===== config.mk =====
export PLATFORM = asap7
export DESIGN_NAME = mask_rev_scanner_flat
export DESIGN_NICKNAME = d
export VERILOG_FILES = /design/src/rtl/mask_rev_scanner_if.sv /design/src/rtl/mask_rev_scanner.sv /design/src/flat_wrapper.sv
export SDC_FILE = /design/constraint.sdc
export NUM_CORES = 1
export LEC_CHECK = 0
export BUFFER_PORTS_ARGS = -buffer_cell BUFx2_ASAP7_75t_R
export CORE_ASPECT_RATIO = 0.6
export CORE_MARGIN = 1
export CORE_UTILIZATION = 53
export CORNER = BC
export CTS_CLUSTER_DIAMETER = 15
export CTS_CLUSTER_SIZE = 10
export DETAILED_ROUTE_END_ITERATION = 16
export GPL_ROUTABILITY_DRIVEN = 0
export GPL_TIMING_DRIVEN = 0
export PLACE_DENSITY = 0.75
export RECOVER_POWER = 50
export SLEW_MARGIN = 10
export SYNTH_ARGS = -nofsm -noshare
export SYNTH_HDL_FRONTEND = slang
export SYNTH_SLANG_ARGS = --single-unit

===== constraint.sdc =====
# times in ps, capacitances in fF
create_clock -name clk -period 450 [get_ports clk]
set_input_delay 22.5 -clock clk [delete_from_list [all_inputs] [get_ports clk]]
set_output_delay 22.5 -clock clk [all_outputs]
set_load 5 [all_outputs]

===== src/rtl/mask_rev_scanner_if.sv =====
// -----------------------------------------------------------------------------
// mask_rev_scanner_if
//   Bundles the control inputs and the display/serial outputs of
//   mask_rev_scanner. clk and rst are plain ports on the module and are not
//   part of this interface.
//
//   master : drives ena, mask_rev, mode, index, dwell, ser_start;
//            observes seg_out, dp, digit_idx, ser_data, ser_valid, ser_busy
//   slave  : the scanner itself (opposite directions)
//
//   Serial handshake: ser_valid marks each bit of ser_data. There is no
//   ready/backpressure, so the consumer must take a bit on every cycle that
//   ser_valid is high. ser_busy covers the whole word.
// -----------------------------------------------------------------------------
interface mask_rev_scanner_if #(
  parameter int REV_WIDTH = 32,
  parameter int DIV_W     = 16
);
  localparam int NIBBLES = REV_WIDTH / 4;
  localparam int IDX_W   = $clog2(NIBBLES);

  logic                 ena;
  logic [REV_WIDTH-1:0] mask_rev;
  logic [1:0]           mode;
  logic [IDX_W-1:0]     index;
  logic [DIV_W-1:0]     dwell;
  logic                 ser_start;

  logic [6:0]           seg_out;
  logic                 dp;
  logic [IDX_W-1:0]     digit_idx;
  logic                 ser_data;
  logic                 ser_valid;
  logic                 ser_busy;

  modport master (
    output ena, mask_rev, mode, index, dwell, ser_start,
    input  seg_out, dp, digit_idx, ser_data, ser_valid, ser_busy
  );

  modport slave (
    input  ena, mask_rev, mode, index, dwell, ser_start,
    output seg_out, dp, digit_idx, ser_data, ser_valid, ser_busy
  );
endinterface


===== src/rtl/mask_rev_scanner.sv =====
// -----------------------------------------------------------------------------
// mask_rev_scanner
//   Captures a REV_WIDTH-bit mask revision word and shows it on one 7-segment
//   digit: manual nibble select (mode 00/11), auto-scan with programmable
//   dwell (mode 01), or MSB-first bit-serial shift-out on a start strobe
//   (mode 10).
//
//   clk          system clock
//   rst          asynchronous active-high reset
//   bus          mask_rev_scanner_if.slave (controls, display and serial outs)
//   o_dbg_state  serial FSM state (0 IDLE, 1 SHIFT, 2 DONE)
// -----------------------------------------------------------------------------
module mask_rev_scanner #(
  parameter int REV_WIDTH = 32,
  parameter int DIV_W     = 16
) (
  input  logic                  clk,
  input  logic                  rst,
  mask_rev_scanner_if.slave     bus,
  output logic [1:0]            o_dbg_state
);
  localparam int NIBBLES = REV_WIDTH / 4;
  localparam int IDX_W   = $clog2(NIBBLES);
  localparam int BIT_W   = $clog2(REV_WIDTH);

  localparam logic [IDX_W-1:0] IDX_LAST = IDX_W'(NIBBLES - 1);
  localparam logic [IDX_W:0]   NIB_EXT  = (IDX_W + 1)'(NIBBLES);
  localparam logic [BIT_W-1:0] BIT_LAST = BIT_W'(REV_WIDTH - 1);

  typedef enum logic [1:0] {
    S_IDLE  = 2'd0,
    S_SHIFT = 2'd1,
    S_DONE  = 2'd2
  } state_t;

  function automatic logic [6:0] hex7(input logic [3:0] n);
    case (n)
      4'h0: hex7 = 7'h3F;
      4'h1: hex7 = 7'h06;
      4'h2: hex7 = 7'h5B;
      4'h3: hex7 = 7'h4F;
      4'h4: hex7 = 7'h66;
      4'h5: hex7 = 7'h6D;
      4'h6: hex7 = 7'h7D;
      4'h7: hex7 = 7'h07;
      4'h8: hex7 = 7'h7F;
      4'h9: hex7 = 7'h6F;
      4'hA: hex7 = 7'h77;
      4'hB: hex7 = 7'h7C;
      4'hC: hex7 = 7'h39;
      4'hD: hex7 = 7'h5E;
      4'hE: hex7 = 7'h79;
      default: hex7 = 7'h71;
    endcase
  endfunction

  state_t               r_state;
  logic [BIT_W-1:0]     r_bitcnt;
  logic [REV_WIDTH-1:0] r_snap;
  logic [DIV_W-1:0]     r_cnt;
  logic [IDX_W-1:0]     r_idx;
  logic [6:0]           r_seg;
  logic                 r_dp;
  logic [1:0]           r_mode_q;

  state_t               w_state_nxt;
  logic [BIT_W-1:0]     w_bitcnt_nxt;
  logic [REV_WIDTH-1:0] w_snap_nxt;
  logic [DIV_W-1:0]     w_cnt_nxt;
  logic [IDX_W-1:0]     w_idx_nxt;
  logic                 w_dp_nxt;
  logic [BIT_W-1:0]     w_pos_nxt;
  logic [BIT_W-1:0]     w_pos;
  logic [3:0]           w_nib;
  logic                 w_blank;
  logic [6:0]           w_seg_nxt;
  logic                 w_auto;
  logic                 w_ser;
  logic                 w_auto_q;

  assign w_auto   = (bus.mode == 2'b01);
  assign w_ser    = (bus.mode == 2'b10);
  assign w_auto_q = (r_mode_q == 2'b01);

  // Bit currently presented while shifting (MSB first).
  assign w_pos = BIT_LAST - r_bitcnt;

  // Next-state / next-datapath. The display registers are loaded from the
  // *next* snapshot and index so seg_out always matches digit_idx.
  always_comb begin
    w_state_nxt  = r_state;
    w_bitcnt_nxt = r_bitcnt;
    w_snap_nxt   = r_snap;
    w_cnt_nxt    = r_cnt;
    w_idx_nxt    = r_idx;
    w_dp_nxt     = 1'b0;
    w_pos_nxt    = BIT_LAST - r_bitcnt;

    // Serial FSM: only starts in serial mode; leaving serial mode aborts.
    case (r_state)
      S_IDLE: begin
        if (w_ser && bus.ser_start) begin
          w_state_nxt  = S_SHIFT;
          w_bitcnt_nxt = '0;
          w_snap_nxt   = bus.mask_rev;
        end
      end
      S_SHIFT: begin
        if (!w_ser) begin
          w_state_nxt = S_IDLE;
        end else if (r_bitcnt == BIT_LAST) begin
          w_state_nxt = S_DONE;
        end else begin
          w_bitcnt_nxt = r_bitcnt + 1'b1;
        end
      end
      S_DONE: begin
        w_state_nxt = S_IDLE;
      end
      default: begin
        w_state_nxt = S_IDLE;
      end
    endcase

    w_pos_nxt = BIT_LAST - w_bitcnt_nxt;

    if (w_auto) begin
      if (!w_auto_q) begin
        // Fresh entry into auto-scan restarts the sweep on a new snapshot.
        w_idx_nxt  = '0;
        w_cnt_nxt  = '0;
        w_snap_nxt = bus.mask_rev;
      end else if (r_cnt >= bus.dwell) begin
        // >= so that lowering dwell below the running count still advances.
        w_cnt_nxt = '0;
        if (r_idx == IDX_LAST) begin
          w_idx_nxt  = '0;
          w_snap_nxt = bus.mask_rev;
        end else begin
          w_idx_nxt = r_idx + 1'b1;
        end
      end else begin
        w_cnt_nxt = r_cnt + 1'b1;
      end
      w_dp_nxt = (w_idx_nxt == '0);
    end else if (w_ser) begin
      if (w_state_nxt == S_SHIFT) begin
        w_idx_nxt = IDX_W'(w_pos_nxt >> 2);
      end else begin
        w_idx_nxt = IDX_LAST;
      end
    end else begin
      w_snap_nxt = bus.mask_rev;
      w_idx_nxt  = bus.index;
    end
  end

  assign w_nib     = w_snap_nxt[{w_idx_nxt, 2'b00} +: 4];
  assign w_blank   = ({1'b0, w_idx_nxt} >= NIB_EXT);
  assign w_seg_nxt = w_blank ? 7'h00 : hex7(w_nib);

  always_ff @(posedge clk or posedge rst) begin
    if (rst) begin
      r_state  <= S_IDLE;
      r_bitcnt <= '0;
      r_snap   <= '0;
      r_cnt    <= '0;
      r_idx    <= '0;
      r_seg    <= '0;
      r_dp     <= 1'b0;
      r_mode_q <= 2'b00;
    end else if (bus.ena) begin
      r_state  <= w_state_nxt;
      r_bitcnt <= w_bitcnt_nxt;
      r_snap   <= w_snap_nxt;
      r_cnt    <= w_cnt_nxt;
      r_idx    <= w_idx_nxt;
      r_seg    <= w_seg_nxt;
      r_dp     <= w_dp_nxt;
      r_mode_q <= bus.mode;
    end
  end

  assign bus.seg_out   = r_seg;
  assign bus.dp        = r_dp;
  assign bus.digit_idx = r_idx;
  assign bus.ser_valid = (r_state == S_SHIFT);
  assign bus.ser_busy  = (r_state == S_SHIFT);
  assign bus.ser_data  = (r_state == S_SHIFT) ? r_snap[w_pos] : 1'b0;
  assign o_dbg_state   = r_state;
endmodule


===== src/flat_wrapper.sv =====
// flat-port wrapper written by rule: the top's interface ports become plain ports
module mask_rev_scanner_flat 
#(
  parameter int REV_WIDTH = 32,
  parameter int DIV_W     = 16
)
  (clk, rst, o_dbg_state, bus_ena, bus_mask_rev, bus_mode, bus_index, bus_dwell, bus_ser_start, bus_seg_out, bus_dp, bus_digit_idx, bus_ser_data, bus_ser_valid, bus_ser_busy);
  mask_rev_scanner_if #(.REV_WIDTH(REV_WIDTH), .DIV_W(DIV_W)) bus_i ();
  input  logic clk;
  input  logic rst;
  output logic [1:0] o_dbg_state;
  input wire logic [$bits(bus_i.ena)-1:0] bus_ena;
  input wire logic [$bits(bus_i.mask_rev)-1:0] bus_mask_rev;
  input wire logic [$bits(bus_i.mode)-1:0] bus_mode;
  input wire logic [$bits(bus_i.index)-1:0] bus_index;
  input wire logic [$bits(bus_i.dwell)-1:0] bus_dwell;
  input wire logic [$bits(bus_i.ser_start)-1:0] bus_ser_start;
  output wire logic [$bits(bus_i.seg_out)-1:0] bus_seg_out;
  output wire logic [$bits(bus_i.dp)-1:0] bus_dp;
  output wire logic [$bits(bus_i.digit_idx)-1:0] bus_digit_idx;
  output wire logic [$bits(bus_i.ser_data)-1:0] bus_ser_data;
  output wire logic [$bits(bus_i.ser_valid)-1:0] bus_ser_valid;
  output wire logic [$bits(bus_i.ser_busy)-1:0] bus_ser_busy;
  assign bus_i.ena = bus_ena;
  assign bus_i.mask_rev = bus_mask_rev;
  assign bus_i.mode = bus_mode;
  assign bus_i.index = bus_index;
  assign bus_i.dwell = bus_dwell;
  assign bus_i.ser_start = bus_ser_start;
  assign bus_seg_out = bus_i.seg_out;
  assign bus_dp = bus_i.dp;
  assign bus_digit_idx = bus_i.digit_idx;
  assign bus_ser_data = bus_i.ser_data;
  assign bus_ser_valid = bus_i.ser_valid;
  assign bus_ser_busy = bus_i.ser_busy;
  mask_rev_scanner #(.REV_WIDTH(REV_WIDTH), .DIV_W(DIV_W)) u_core (.clk(clk), .rst(rst), .bus(bus_i), .o_dbg_state(o_dbg_state));
endmodule

==> impl_metrics.toml, run 1 <==
[outcome]
status = "finished clean"

[critical_path]
crit_fanout = 10
cp-startpoint = "u_core.r_cnt[14]"
crit_required_ps = 494
critical-path-top-delay-family = "simple AND/OR/NAND/NOR gates"
cp_num_buf_inv = 3
cp_data_arrival_time_ps = 488
slowest_stage = "DFFASRHQNx1"
path_class = "reg2reg"
critPathCaptureType = "flip-flop"
r2r_start = "u_core.r_cnt[14]"
max_stage_delay_ps = 55
cp_cell_sequence = "XNOR2x1, OR5x1, OR5x2, OA211x2, BUFx6f, OA21x2, BUFx4f, NAND2x2, AO221x1, AOI21x1, OR5x1, BUFx6f, MAJx2, OA221x2, AO21x2"
cp-start-kind = "flip-flop"

[drt]
num_vias = 8164
drt_iter0_drc = 282
postRouteWirelength_um = 2639
wl_per_cell_um = 2.709
via_per_inst = 8.382
top_layer = "M6"
route.detailed.drc = 0
wl_m3_um = 1146
ant_nets = 0
first_pass_iters = 4
wl_m4_um = 468
drt-m2-wl_um = 936

[floorplan]
die_area_um2 = 231.5
start_util_pct = 54.17
die_x_um = 18.99
die_h_um = 12.19
core.rowCount = 37
ios = 73
placeableCoreArea_um2 = 169.4

[timing]
timing.hold.ws_ps = 2.885
relSlewSlack_pct = 62.50
setup_viol = 0
worst_pin_slew_ps = 120.0
max_freq_ghz = 2.253
period_share_pct = 98.63
slew_viol_final = 0
hold_viol_final = 0
period_needed_ps = 443.8
clock_skew_ps = 3.146

[global_route]
grt_pass1_wl_um = 3933
first_global_vias = 7281
grt_overflow_total = 0
track_usage_pct = 13.64
grt_max_degree = 30

[clocking]
clk_pin_slew_ps = 18
clk_latency_ps = 49
root_buffer = "BUFx4"
cts_tree = "built"
htreeDepth = 3
clockBufferDepth = 2
cts_buffers = 9
clock-sinks = 68

[worst_hold_path]
hold_path.class = "in2reg"
min_from = "bus_mask_rev[30]"

[logic_synthesis]
synthCells = 736
syn_area_per_cell_um2 = 0.1247
ys_seq_area_share_pct = 28.09
ys_ff_latch = 68
yosysWarnings = 1
synthesis.area_um2 = 91.77
netlist-cell-type-count = 44

[power]
fin_total_pwr_uw = 870.0
p_per_area_nw_per_um2 = 8297
p_leak_uw = 0.05792
vdd_drop_max_mv = 1.940

[cells_and_area]
drive_above_1_share_pct = 38.11
fill_cells = 951
n_antenna_cell = 0
final_nets = 952
post-route-util_pct = 61.90
syn_to_final_growth_pct = 14.27

[run]
drv_cap = 0

[placed_design]
port_buffers = 70
dp_hpwl_um = 2026
[stage by stage]
| stage | cell area (um^2) | worst slack, ps | setup TNS [ps] | cells |
|---|---|---|---|---|
| finish | 104.9 | 6.175 | 0 | 974 |
| global route | 104.9 | -0.3780 | -0.3780 | 974 |
| CTS | 104.9 | 1.121 | 0 | 969 |
| detailed placement | 102.6 | 1.982 | 0 | 949 |
| global placement | 102.0 | 6.924 | 0 | 947 |
| floorplan | 94.70 | 31.51 | 0 | 803 |
[flip-flops by register name (all words and copies together) (netlist names)]
name and cells:
u_core.bus.seg_out 7, u_core.o_dbg_state 2, u_core.r_mode_q 2, u_core.r_snap 32
u_core.bus.digit_idx 3, u_core.bus.dp 1, u_core.r_bitcnt 5, u_core.r_cnt 16
[power breakdown]
part           switching, uW  internal [uW]  leakage (uW)
logic                    226            193        0.0485
registers               36.7            223       0.00778
clock network           89.3            103       0.00160
total                    352            518        0.0579
[worst reg2reg max path: stages, from the launching register on]
cell,delay [ps]
DFFASRHQNx1,55
XNOR2x1,24
OR5x1,34
OR5x2,48
OA211x2,28
BUFx6f,17
OA21x2,26
BUFx4f,23
NAND2x2,23
AO221x1,25
AOI21x1,11
OR5x1,37
BUFx6f,20
MAJx2,23
OA221x2,27
AO21x2,18
[cell families (layout without fill, tap and decap cells)]
group | Yosys count | count (layout) | share of synthesized area [%]
DFF | 68 | 68 | 28.09
adders and majority gates | 4 | 4 | 0.5720
other | 1 | 68 | 0.04766
xor gates and xnor gates | 15 | 15 | 2.669
AOI/OAI and AO/OA | 228 | 228 | 30.31
and+or+nand+nor | 309 | 309 | 30.95
buffers and inverters | 111 | 208 | 7.356
[repair_timing]
item | 4_1_cts | 5_1_grt
setup endpoints to repair | 2 | 6
gates cloned | 0 | 0
hold buffers | 3 | 0
endpoints found under the hold margin | 14 | 0
setup buffers | 1 | 5
pin swaps | 0 | 2
resized for setup | 0 | 2
[area by class of cell]
class	instances	area (um^2)	share of cell area (%)
Buffer	57	4.432	4.227
Clock buffer	14	1.808	1.724
Clock inverter	2	0.1604	0.1529
Inverter	54	2.362	2.253
Multi-Input combinational cell	556	59.19	56.45
Sequential cell	68	25.78	24.58
Tap cell	74	2.158	2.058
Tie cell	68	2.974	2.836
Timing Repair Buffer	81	5.992	5.715
[cell usage after synthesis (all sizes together)]
library cell	count	area share [%]
AND2	53	5.1
AND3	35	3.3
AND4	9	1.0
AND5	2	0.25
AO21	54	5.2
AO211	6	1.5
AO22	5	0.71
AO221	14	2.2
AO222	2	0.38
AO31	3	0.76
AO32	7	0.89
AOI21	16	2.0
AOI211	3	0.57
AOI221	4	0.89
BUF	57	4.8
DFFASRHQN	68	28
INV	54	2.6
MAJ	4	0.57
NAND2	62	6.0
NAND3	3	0.52
NOR2	49	4.7
NOR3	4	0.70
OA21	27	3.0
OA211	44	5.6
OA22	8	1.3
OA221	1	0.25
OA31	5	1.2
OA33	1	0.16
OAI21	24	3.1
OAI22	4	0.64
OR2	20	1.9
OR3	44	4.2
OR4	19	2.1
OR5	9	1.2
TIEHI	1	0.048
XNOR2	10	1.8
XOR2	5	0.87
[cells in the final DEF, fill, tap and decap left out, types with 5 or more instances in the layout]
cell type and instances:
AND4x1 9, BUFx3 7, XOR2x2 5, NAND2x1 61
OA211x2 44, OR3x1 44, AO22x1 5, OAI21x1 24
OR5x1 8, OA31x2 5, AO21x1 53, AOI21x1 16
AND2x2 52, BUFx2 128, DFFASRHQNx1 68, AND3x1 35
OR4x1 19, INVx1 54, OA22x2 8, OA21x2 27
NOR2x1 49, OR2x2 20, AO32x1 7, XNOR2x2 7
AO211x2 6, BUFx4 9, TIEHIx1 68, AO221x1 14
[final timing paths]
path	slack, ps	endpoint	depth (start not counted)
max in group asynchronous	290	u_core.r_snap[4]	6
worst max register to register	6	u_core.bus.seg_out[5]	15
min in group asynchronous	12	u_core.o_dbg_state[1]	4
worst min-delay path	3	u_core.r_snap[30]	4
worst max-delay path	6	u_core.bus.seg_out[5]	15
worst min register to register	38	u_core.bus.dp	1
[metal layers]
metal	GRT usage (%)	up-vias
M6	0.3456	0
M7	0	-
M4	6.262	78
M3	24.64	841
M5	2.591	7
M2	33.47	4348
M1	-	2890
Note: power is estimated with default switching activity, not from simulation.
==> run 2, diff against run 1 <==
==> constraint.sdc (replaced) <==
# times in ps, capacitances in fF
create_clock -name clk -period 450 [get_ports clk]
set_input_delay 45 -clock clk [delete_from_list [all_inputs] [get_ports clk]]
set_output_delay 45 -clock clk [all_outputs]
set_load 5 [all_outputs]
==> run 2 against run 1 <==
Effect of this change:
- cell count is 0.31% lower
- global-route usage is essentially flat
- design area fell by 0.21%
- flip-flop and latch count is the same
- sequential share of layout area is 0.051 points higher
- die area is the same
- sequential power hardly changed
- wire length is 0.61% lower
- critical path depth did not move
==> impl_metrics.toml, run 2 (same netlist as run 1, synthesis figures left out) <==
[worst_hold_path]
hold_path.class = "in2async"

[cells_and_area]
most-common-layout-cells = "BUFx2 (125), DFFASRHQNx1 (68), TIEHIx1 (68)"
n_antenna_cell = 0
syn_to_final_growth_pct = 14.03
top_register = "u_core.r_snap"
finalNonFillerCells = 971
largest_reg_flops = 32
final_nets = 949
drive_above_1_share_pct = 37.90
final_common_cell = "BUFx2"

[clocking]
clockBufferDepth = 2
cts_buffers = 9
clock-sinks = 68
htreeDepth = 3
cts.hold.buffers_added = 0
cts_tree = "built"
clk_pin_slew_ps = 18
root_buffer = "BUFx4"
clk_latency_ps = 50

[global_route]
grt_pass1_wl_um = 3926
m2_usage_pct = 33.41
first_global_vias = 7261
m4_usage_pct = 6.295
grt_max_degree = 30
grt_overflow_total = 0
grt.busiest_layer = "M2"
grtUsagem3_pct = 24.59
track_usage_pct = 13.63

[critical_path]
rrSetupSlack_ps = 7
r2r_cells = 15
cp-start-kind = "flip-flop"
critPathCaptureType = "flip-flop"
r2r_start = "u_core.r_cnt[14]"
crit_required_ps = 494
rr_endpoint = "u_core.bus.seg_out[5]"
crit_fanout = 10
cp_data_arrival_time_ps = 488
path_class = "reg2reg"

[placed_design]
port_buffers = 70
dp_hpwl_um = 2026
dp.cells = 949

[timing]
setup_viol = 0
tns_ps = 0
clock_skew_ps = 3.288
period_needed_ps = 443.2
hold_viol_final = 0
relSlewSlack_pct = 62.19
period_share_pct = 98.50
slew_viol_final = 0
max_freq_ghz = 2.256
worst_pin_slew_ps = 121.0

[floorplan]
die_h_um = 12.19
core.rowCount = 37
placeableCoreArea_um2 = 169.4
ios = 73
die_x_um = 18.99
start_util_pct = 54.17
die_area_um2 = 231.5

[power]
fin_total_pwr_uw = 868.9
p_leak_uw = 0.05779
vdd_drop_max_mv = 1.938
p_per_area_nw_per_um2 = 8304

[drt]
via_per_inst = 8.456
ant_nets = 0
postRouteWirelength_um = 2623
wl_per_cell_um = 2.701
num_vias = 8211
route.detailed.drc = 0
wl_m4_um = 491
wl_m3_um = 1136
first_pass_iters = 6
drt_iter0_drc = 276
drt-m2-wl_um = 911

[run]
drv_cap = 0

[outcome]
status = "finished clean"
[run 2: metrics by stage]
stage	utilization (%)	setup slack (ps)	hold slack (ps)	instance area, um^2
after detailed placement	60.58	1.112	37.77	102.6
after global placement	60.19	5.178	37.21	102.0
after global routing	61.77	-0.3780	11.40	104.6
after floorplan	-	31.51	36.20	94.70
after CTS	61.79	1.121	2.984	104.7
final	61.77	6.755	10.25	104.6
[run 2: worst max path at each step]
| stage | slack [ps] | end | startpoint | cells past startpoint |
|---|---|---|---|---|
| 2_1_floorplan | 32 | u_core.bus.seg_out[5] | u_core.r_cnt[15] | 14 |
| 3_3_place_gp | 5 | u_core.bus.seg_out[3] | bus_dwell[15] | 16 |
| 3_5_place_dp | 1 | u_core.bus.seg_out[3] | bus_dwell[15] | 16 |
| 4_1_cts | 1 | u_core.bus.seg_out[5] | u_core.r_cnt[12] | 15 |
| 5_1_grt | -0.4 | u_core.bus.seg_out[3] | u_core.r_cnt[14] | 15 |
| 6_report | 7 | u_core.bus.seg_out[5] | u_core.r_cnt[14] | 15 |
[run 2: power by group]
| group | internal (uW) | switching [uW] |
|---|---|---|
| sequential | 223 | 36.7 |
| combinational | 192 | 225 |
| clock | 102 | 89.1 |
[run 2: routing by layer]
layer | vias up | share of wire, %
M1 | 2884 | -
M2 | 4326 | 35
M3 | 905 | 43
M4 | 90 | 19
M5 | 6 | 2.8
M6 | 0 | 0.42
M7 | - | 0
[run 2: critical path, cell delays in order, from the launching register on]
cell and delay, ps:
DFFASRHQNx1 55, XNOR2x1 24, OR5x1 34, OR5x2 48, OA211x2 28, BUFx6f 17, OA21x2 25, BUFx4f 22
NAND2x2 19, AO221x1 23, AOI21x1 10, OR5x1 36, BUFx6f 20, MAJx2 23, OA221x2 27, AO21x2 18
[run 2: timing repair]
action	4_1_cts	5_1_grt
pin swaps	0	2
resized for setup	0	2
endpoints found under the setup margin	2	6
setup buffers	1	5
[run 2: layout make-up]
type | count | area [um^2]
Multi-Input combinational cell | 556 | 59.19
Fill cell | 951 | 64.75
Tie cell | 68 | 2.974
Timing Repair Buffer | 78 | 5.774
Tap cell | 74 | 2.158
Clock buffer | 14 | 1.808
Buffer | 57 | 4.432
Inverter | 54 | 2.362
Sequential cell | 68 | 25.78
Clock inverter | 2 | 0.1604
==> run 3, diff against run 2 <==
Settings changed: PLACE_DENSITY 0.75 to unset, PLACE_DENSITY_LB_ADDON set to 0.05.
==> run 3 against run 2 <==
Effect of this change:
- maximum frequency rose by 0.62%
- flip-flop and latch count did not move
- sequential power about the same
- clock power barely moved
- largest power group unchanged
- critical path type unchanged
- highest routed layer unchanged
- worst setup slack gained 2.7 ps
- die area unchanged
- core utilization is 0.11 points higher
- design area up 0.18%
==> impl_metrics.toml, run 3 (same netlist as run 1, synthesis figures left out) <==
[outcome]
status = "finished clean"

[floorplan]
die_x_um = 18.99
die_area_um2 = 231.5
start_util_pct = 54.17
ios = 73
die_h_um = 12.19
core.rowCount = 37
placeableCoreArea_um2 = 169.4

[cells_and_area]
top_register = "u_core.r_snap"
drive_above_1_share_pct = 38.04
final_nets = 952
regArea_um2 = 25.78
syn_to_final_growth_pct = 14.23
multi_input_area_um2 = 59.19
most-common-layout-cells = "BUFx2 (125), DFFASRHQNx1 (68), TIEHIx1 (68)"
finalNonFillerCells = 973
final_common_cell = "BUFx2"
n_antenna_cell = 0
largest_reg_flops = 32
fill_cells = 969
post-route-util_pct = 61.89

[global_route]
grt_overflow_total = 0
grt_max_degree = 28
first_global_vias = 7210
track_usage_pct = 13.72
grt_pass1_wl_um = 3943

[clocking]
cts.hold.buffers_added = 0
clk_pin_slew_ps = 18
cts_tree = "built"
htreeDepth = 3
clockBufferDepth = 2
clk_latency_ps = 49
clock-sinks = 68
cts_buffers = 9
root_buffer = "BUFx4"

[timing]
relSlewSlack_pct = 50.91
slew_viol_final = 0
worst_pin_slew_ps = 157.1
setup_viol = 0
period_share_pct = 97.90
rsz0062_at_grt = "false"
hold_viol_final = 0
clock_skew_ps = 2.896
tns_ps = 0
period_needed_ps = 440.5
max_freq_ghz = 2.270

[drt]
first_pass_iters = 4
drt_iter0_drc = 181
via_per_inst = 8.582
num_vias = 8350
route.detailed.drc = 0
postRouteWirelength_um = 2641
wl_per_cell_um = 2.714
ant_nets = 0

[power]
p_per_area_nw_per_um2 = 8268
p_leak_uw = 0.05819
vdd_drop_max_mv = 2.167
p_seq_share_pct = 30.0
p_switching_uw = 351.4
intPower_uw = 515.2
p_sw_share_pct = 40.55
p_comb_share_pct = 48.1
clkPwrFrac_pct = 22.0

[critical_path]
crit_fanout = 10
critPathCaptureType = "flip-flop"
rrSetupSlack_ps = 9
crit_end = "u_core.bus.seg_out[3]"
path_class = "reg2reg"
cp-start-kind = "flip-flop"
r2r_cells = 15
cp_data_arrival_time_ps = 478
cp-startpoint = "u_core.r_cnt[14]"
rr_endpoint = "u_core.bus.seg_out[3]"
max_stage_delay_ps = 56
cp_cell_sequence = "XNOR2x1, OR5x1, OR5x2, OA211x2, BUFx6f, OA21x2, BUFx4f, NAND2x2, AO221x1, AOI21x1, OR5x1, BUFx6f, NAND2x1, OA211x2, OA31x2"
r2r_start = "u_core.r_cnt[14]"
slowest_stage = "DFFASRHQNx1"
crit_required_ps = 487

[placed_design]
dp_hpwl_um = 2018
dp.cells = 949
port_buffers = 70

[worst_hold_path]
hold_path.class = "in2reg"

[run]
drv_cap = 0
## run 3: cell count changes in the layout (fill, tap and decap cells not counted)
| cell | change |
|---|---|
| INVx4 | -1 |
| BUFx3 | +2 |
| INVx5 | +1 |
## run 3: worst max-delay path, delay by kind of cell, from the launching register on
kind,cells,cell delay [ps]
AO/OA/AOI/OAI,6,129
XOR/XNOR,1,24
buffers and inverters,3,59
flip-flops,1,56
AND/OR/NAND/NOR,5,151
## run 3: area by class of cell
type | count | share of cell area, %
multi-input cells | 556 | 56.47
flip-flops and latches | 68 | 24.59
repair buffers | 81 | 5.758
plain buffers | 57 | 4.214
tie cells | 68 | 2.837
inverters | 54 | 2.253
well taps | 74 | 2.058
clock buffers | 13 | 1.655
clock inverters | 2 | 0.1669
## run 3: repair_timing
item	in CTS	in global routing
setup buffers	1	8
resized for setup	0	1
endpoints found under the setup margin	2	6
pin swaps	0	3
## run 3: worst min path at each step
stage	depth (start not counted)	endpoint	slack, ps	start
after global placement	1	u_core.bus.seg_out[2]	38	u_core.bus.seg_out[2]
final	4	u_core.r_snap[28]	20	bus_mask_rev[28]
after CTS	2	u_core.r_bitcnt[2]	10	rst
after global routing	4	u_core.r_snap[28]	18	bus_mask_rev[28]
after floorplan	1	u_core.bus.dp	36	u_core.bus.dp
after detailed placement	1	u_core.bus.dp	38	u_core.bus.dp
## run 3: power by group through the flow
stage	Combinational, uW	Sequential [uW]	Clock [uW]
after floorplan	340	258	0
after detailed placement	411	264	0
after global routing	430	262	198
final	417	260	190
after global placement	404	264	0
after CTS	412	259	190
## run 3: through the flow
step,setup WS (ps),hold slack (ps),cell area [um^2],total power (uW)
6_report,9.469,20.13,104.8,866.7
3_5_place_dp,-0.8172,38.50,102.6,674.6
3_3_place_gp,0.4309,37.60,102.0,668.0
5_1_grt,0.7011,17.78,104.8,889.4
4_1_cts,1.902,10.03,104.6,861.0
2_1_floorplan,31.51,36.20,94.70,598.3
## run 3: routing by layer
layer / up-vias / part of all wire, % / wire length [um] / track usage (%)
M7: - / 0 / 0 / 0
M2: 4461 / 37 / 982 / 35.17
M1: 2890 / - / - / -
M4: 92 / 18 / 478 / 6.194
M5: 10 / 2.3 / 61 / 2.375
M3: 897 / 42 / 1108 / 23.90
M6: 0 / 0.38 / 10 / 0
